### src/rtl/fetch.sv
// Instruction-fetch stage: owns the PC, drives a synchronous-read instruction
// memory and registers {pc, inst, valid} into the fetch/decode pipeline register.
// Redirects come from Execute (taken branch) and Decode (jump). A halt opcode
// stops sequential fetch after it has been handed to Decode once.
module fetch #(
    parameter int              ADDR_W   = 16,
    parameter int              INST_W   = 16,
    parameter logic [ADDR_W-1:0] RESET_PC = '0,
    parameter logic [3:0]      HALT_OP  = 4'b1111
) (
    input  logic              clk,
    input  logic              rst,
    output logic [ADDR_W-1:0] imem_addr,
    input  logic [INST_W-1:0] imem_data,
    input  logic              stall,
    input  logic              do_branch,
    input  logic [ADDR_W-1:0] branch_target,
    input  logic              do_jump,
    input  logic [ADDR_W-1:0] jump_address,
    output logic [ADDR_W-1:0] out_pc,
    output logic [INST_W-1:0] out_inst,
    output logic              out_valid,
    output logic              halted
);

    typedef enum logic [1:0] {
        ST_BOOT   = 2'd0,
        ST_RUN    = 2'd1,
        ST_HALTED = 2'd2
    } state_t;

    state_t            state_q, state_d;
    logic [ADDR_W-1:0] pc_q, pc_d;
    logic [ADDR_W-1:0] out_pc_q, out_pc_d;
    logic [INST_W-1:0] out_inst_q, out_inst_d;
    logic              out_valid_q, out_valid_d;
    logic              halted_q, halted_d;
    logic [ADDR_W-1:0] pc_inc_s;

    // True when the fetched word carries the halt opcode in its top nibble.
    function automatic logic is_halt_op(input logic [INST_W-1:0] word);
        return (word[INST_W-1 -: 4] == HALT_OP);
    endfunction

    assign pc_inc_s = pc_q + {{(ADDR_W-1){1'b0}}, 1'b1};

    // Next fetch address: redirects first (branch is older than jump), then
    // boot address, then hold on stall/halt, else sequential (wraps naturally).
    always_comb begin
        imem_addr = pc_inc_s;
        if (do_branch) begin
            imem_addr = branch_target;
        end else if (do_jump) begin
            imem_addr = jump_address;
        end else if (state_q == ST_BOOT) begin
            imem_addr = RESET_PC;
        end else if (stall || (state_q == ST_HALTED)) begin
            imem_addr = pc_q;
        end else begin
            imem_addr = pc_inc_s;
        end
    end

    // pc_q always tracks the address whose data will appear on imem_data.
    assign pc_d = imem_addr;

    // Pipeline-register and state update; redirects squash the in-flight word
    // and also leave the halted state.
    always_comb begin
        state_d     = state_q;
        out_pc_d    = out_pc_q;
        out_inst_d  = out_inst_q;
        out_valid_d = out_valid_q;
        halted_d    = halted_q;
        if (do_branch || do_jump) begin
            out_pc_d    = '0;
            out_inst_d  = '0;
            out_valid_d = 1'b0;
            state_d     = ST_RUN;
            halted_d    = 1'b0;
        end else begin
            case (state_q)
                ST_BOOT: begin
                    out_pc_d    = '0;
                    out_inst_d  = '0;
                    out_valid_d = 1'b0;
                    state_d     = ST_RUN;
                end
                ST_RUN: begin
                    if (stall) begin
                        state_d = ST_RUN;
                    end else begin
                        out_pc_d    = pc_q;
                        out_inst_d  = imem_data;
                        out_valid_d = 1'b1;
                        if (is_halt_op(imem_data)) begin
                            state_d  = ST_HALTED;
                            halted_d = 1'b1;
                        end else begin
                            state_d = ST_RUN;
                        end
                    end
                end
                ST_HALTED: begin
                    if (stall) begin
                        state_d = ST_HALTED;
                    end else begin
                        out_pc_d    = '0;
                        out_inst_d  = '0;
                        out_valid_d = 1'b0;
                    end
                end
                default: begin
                    out_pc_d    = '0;
                    out_inst_d  = '0;
                    out_valid_d = 1'b0;
                    state_d     = ST_BOOT;
                end
            endcase
        end
    end

    // State, PC and output registers with asynchronous clear.
    always_ff @(posedge clk or posedge rst) begin
        if (rst) begin
            state_q     <= ST_BOOT;
            pc_q        <= RESET_PC;
            out_pc_q    <= '0;
            out_inst_q  <= '0;
            out_valid_q <= 1'b0;
            halted_q    <= 1'b0;
        end else begin
            state_q     <= state_d;
            pc_q        <= pc_d;
            out_pc_q    <= out_pc_d;
            out_inst_q  <= out_inst_d;
            out_valid_q <= out_valid_d;
            halted_q    <= halted_d;
        end
    end

    assign out_pc    = out_pc_q;
    assign out_inst  = out_inst_q;
    assign out_valid = out_valid_q;
    assign halted    = halted_q;

endmodule

### config.mk
export PLATFORM = asap7
export DESIGN_NAME = fetch
export DESIGN_NICKNAME = d
export VERILOG_FILES = /design/src/rtl/fetch.sv
export SDC_FILE = /design/constraint.sdc
export NUM_CORES = 1
export LEC_CHECK = 0
export ABC_AREA = 1
export BUFFER_PORTS_ARGS = -buffer_cell BUFx3_ASAP7_75t_R
export CELL_PAD_IN_SITES_DETAIL_PLACEMENT = 1
export CELL_PAD_IN_SITES_GLOBAL_PLACEMENT = 2
export CORE_MARGIN = 1
export CORE_UTILIZATION = 34
export CORNER = WC
export DETAILED_ROUTE_END_ITERATION = 16
export HOLD_SLACK_MARGIN = 12.0
export PLACE_DENSITY_LB_ADDON = 0.3
export SLEW_MARGIN = 20
export SYNTH_ARGS = -nofsm -noshare
export SYNTH_HDL_FRONTEND = slang
export SYNTH_SLANG_ARGS = --single-unit
### constraint.sdc
# times in ps, capacitances in fF
create_clock -name clk -period 460 [get_ports clk]
set_input_delay 0 -clock clk [delete_from_list [all_inputs] [get_ports clk]]
set_output_delay 0 -clock clk [all_outputs]
set_load 1 [all_outputs]
==> metrics <==
root buffer cell=BUFx4; DRC=0; pin count of the biggest net entering global routing=34; row count=41; WL/cell=1.898 um; DIE HEIGHT=13.22 um; WP data arrival=470 ps; commonest cells after routing, fill and taps aside=BUFx2 (175), BUFx3 (113), INVx1 (58); failing checks=setup timing; most common cell after layout, fill and taps aside=BUFx2; Final Cycle Share=1.022; worst-path cell chain=INVx2, OAI21x1, NOR2x2, BUFx3, NAND3x2, OAI21x1, NAND2x1, AOI21x1, BUFx3; gpl congestion=0.5217; Area Growth Syn to Fin=65.87%; Slew HR=0.4416; first-pass detailed-route iteration total=3; post-synthesis sequential area ratio=0.4605; worst slew pin tran=178.7 ps; DRT iter0 DRCs=56; setup TNS=-61.83 ps; DRT antenna net count=0; Critical Path Source Type=flop; area leader, netlist=DFFASRHQNx1; Power per Cell Area=3033 nW/um^2; Buf/Inv on CP=3; RSZ-0062 raised after global routing=yes; #FFs+latches synth=52; Leak Pwr=796.9 nW; crit end category=output port; dominant cells by area after synthesis=DFFASRHQNx1 (46%), AO22x2 (10%), AOI21x1 (9.5%), INVx1 (6.3%), NOR2x1 (6.1%); hold crit path type=in -> reg; CP max stage cell=DFFASRHQNx1; Slew Limit Fails=0; global-route wire length before repair=1898 um; Max-Cap Viols=0; number of global-route vias before repair=3829; Worst-path clk slew=42 ps; starting density of the core=0.3459; IO Port Bufs=102; Vias/cell=5.707; Core Region=123.7 sq um; Yosys top cell area share=0.4605; Async S/R FF share, synth=1.000; Mapped Avg Cell Area=0.1446 sq um; Final setup viols=13; total gr overflow=0; Worst Setup Path Type=reg -> out; Die X=13.22 um; H-tree depth=2; synthesized instance count=296; Synth Warn #=1; prevailing post-synth register cell=DFFASRHQNx1; maximum VDD drop=0.001943 V; number of vias in the routed layout=4103; Crit path required time=460 ps; # clock sinks=52; I/O pin cnt=103; Final WS setup=-9.978 ps; CTS tree=done; Fmax=2.128 GHz; CP delay by family, top=flip-flops; DP HPWL=779.9 um; Setup WS pre-CTS=61.45 ps; Fin. Hold Viols=0; critical-path maximum fanout=4; Num CTS Buffers=5; Routed WL=1365 um; hold_ws=12.21 ps; nets=690; Worst Skew=6.308 ps; CP peak stage delay=112 ps; fin util=0.5738; CTS Buffer Depth=2; Yosys cell types=30; Final Critical Period=470.0 ps; share of layout cells above drive strength 1=0.5636; Die ar.=174.8 sq um; number of diodes=0; gr usage total=0.08364; Netlist Area Pre-Place=42.81 sq um; Skew-Pair Late Insertion Delay=86 ps; status=complete, but fails checks
## state kept, by name (all words and copies together), names as in the netlist
| name | count |
|---|---|
| out_valid | 1 |
| state_q | 2 |
| out_pc | 16 |
| pc_q | 16 |
| out_inst | 16 |
| halted | 1 |
## cells in the mapped netlist (2+ instances only)
cell type	count
NAND2x1	20
DFFASRHQNx1	52
OR3x1	2
NAND2x2	2
AO22x2	30
BUFx6f	4
AOI22x1	2
AND2x2	4
INVx2	4
AOI21x1	35
AND3x1	2
OAI21x1	5
NAND3x1	8
NOR3x1	2
BUFx3	3
INVx1	62
AO21x1	14
AO22x1	2
NOR2x1	30
BUFx2	3
## cells by family after synthesis
kind of cell / count (synthesis) / share of synthesized area
other: 1 / 0.001022
AOI/OAI and AO/OA: 91 / 0.2612
DFF: 52 / 0.4605
buffers and inverters: 78 / 0.1025
and+or+nand+nor: 74 / 0.1747
## worst reg2reg max path: stages, from the launching register on
cell and delay [ps]:
DFFASRHQNx1 118, BUFx3 47, BUFx2 32, NOR2x1 22, OA211x2 114, AO22x2 64
BUFx2 28
## report_power, final
| group | leakage, nW | internal (mW) | switching [mW] |
|---|---|---|---|
| clock network | 10.4 | 0.0170 | 0.0325 |
| registers | 110 | 0.0769 | 0.00390 |
| logic | 676 | 0.0441 | 0.0401 |
| total | 797 | 0.138 | 0.0765 |
## metal layers
layer  up-vias  wire [um]  global-route usage
M3         198        702              0.1738
M6           0          0                   0
M2        2282        521              0.1794
M4          42        100             0.02983
M7           -          0                   0
M5           0         40             0.02648
M1        1581          -                   -
## through the flow
stage	power [mW]	cell area [sq um]	cells
global route	0.2242	71.00	719
CTS	0.2042	65.86	658
finish	0.2153	71.00	719
global placement	0.1399	55.51	526
detailed placement	0.1402	55.51	526
floorplan	0.1188	45.04	347
## what timing repair did
item / in CTS / in global routing
resized for setup: 7 / 11
hold buffers: 111 / 40
pin swaps: 7 / 10
setup endpoints to repair: 13 / 16
hold endpoints to repair: 56 / 20
setup buffers: 14 / 21
## path summary, 6_finish.rpt
path | startpoint | end | slack (ps) | cells after the start
min in group asynchronous | rst | pc_q[0]$_DFF_PP0_ | 21 | 5
worst max register to register | state_q[0]$_DFFE_PP0P_ | out_inst[6]$_DFFE_PP0P_ | 8 | 6
worst max-delay path | state_q[0]$_DFFE_PP0P_ | imem_addr[14] | -10 | 9
max in group asynchronous | rst | out_pc[2]$_DFFE_PP0P_ | 391 | 5
worst min-delay path | do_branch | pc_q[3]$_DFF_PP0_ | 12 | 6
worst min register to register | out_pc[6]$_DFFE_PP0P_ | out_pc[6]$_DFFE_PP0P_ | 99 | 2
## final cells by class
cell class	instances	area [sq um]
Inverter	67	3.178
Clock inverter	2	0.1458
Tap cell	82	2.391
Multi-Input combinational cell	165	19.27
Sequential cell	52	19.71
Fill cell	983	52.74
Timing Repair Buffer	294	23.52
Clock buffer	5	0.5103
Tie cell	52	2.274
(Power assumes the default switching activity.)
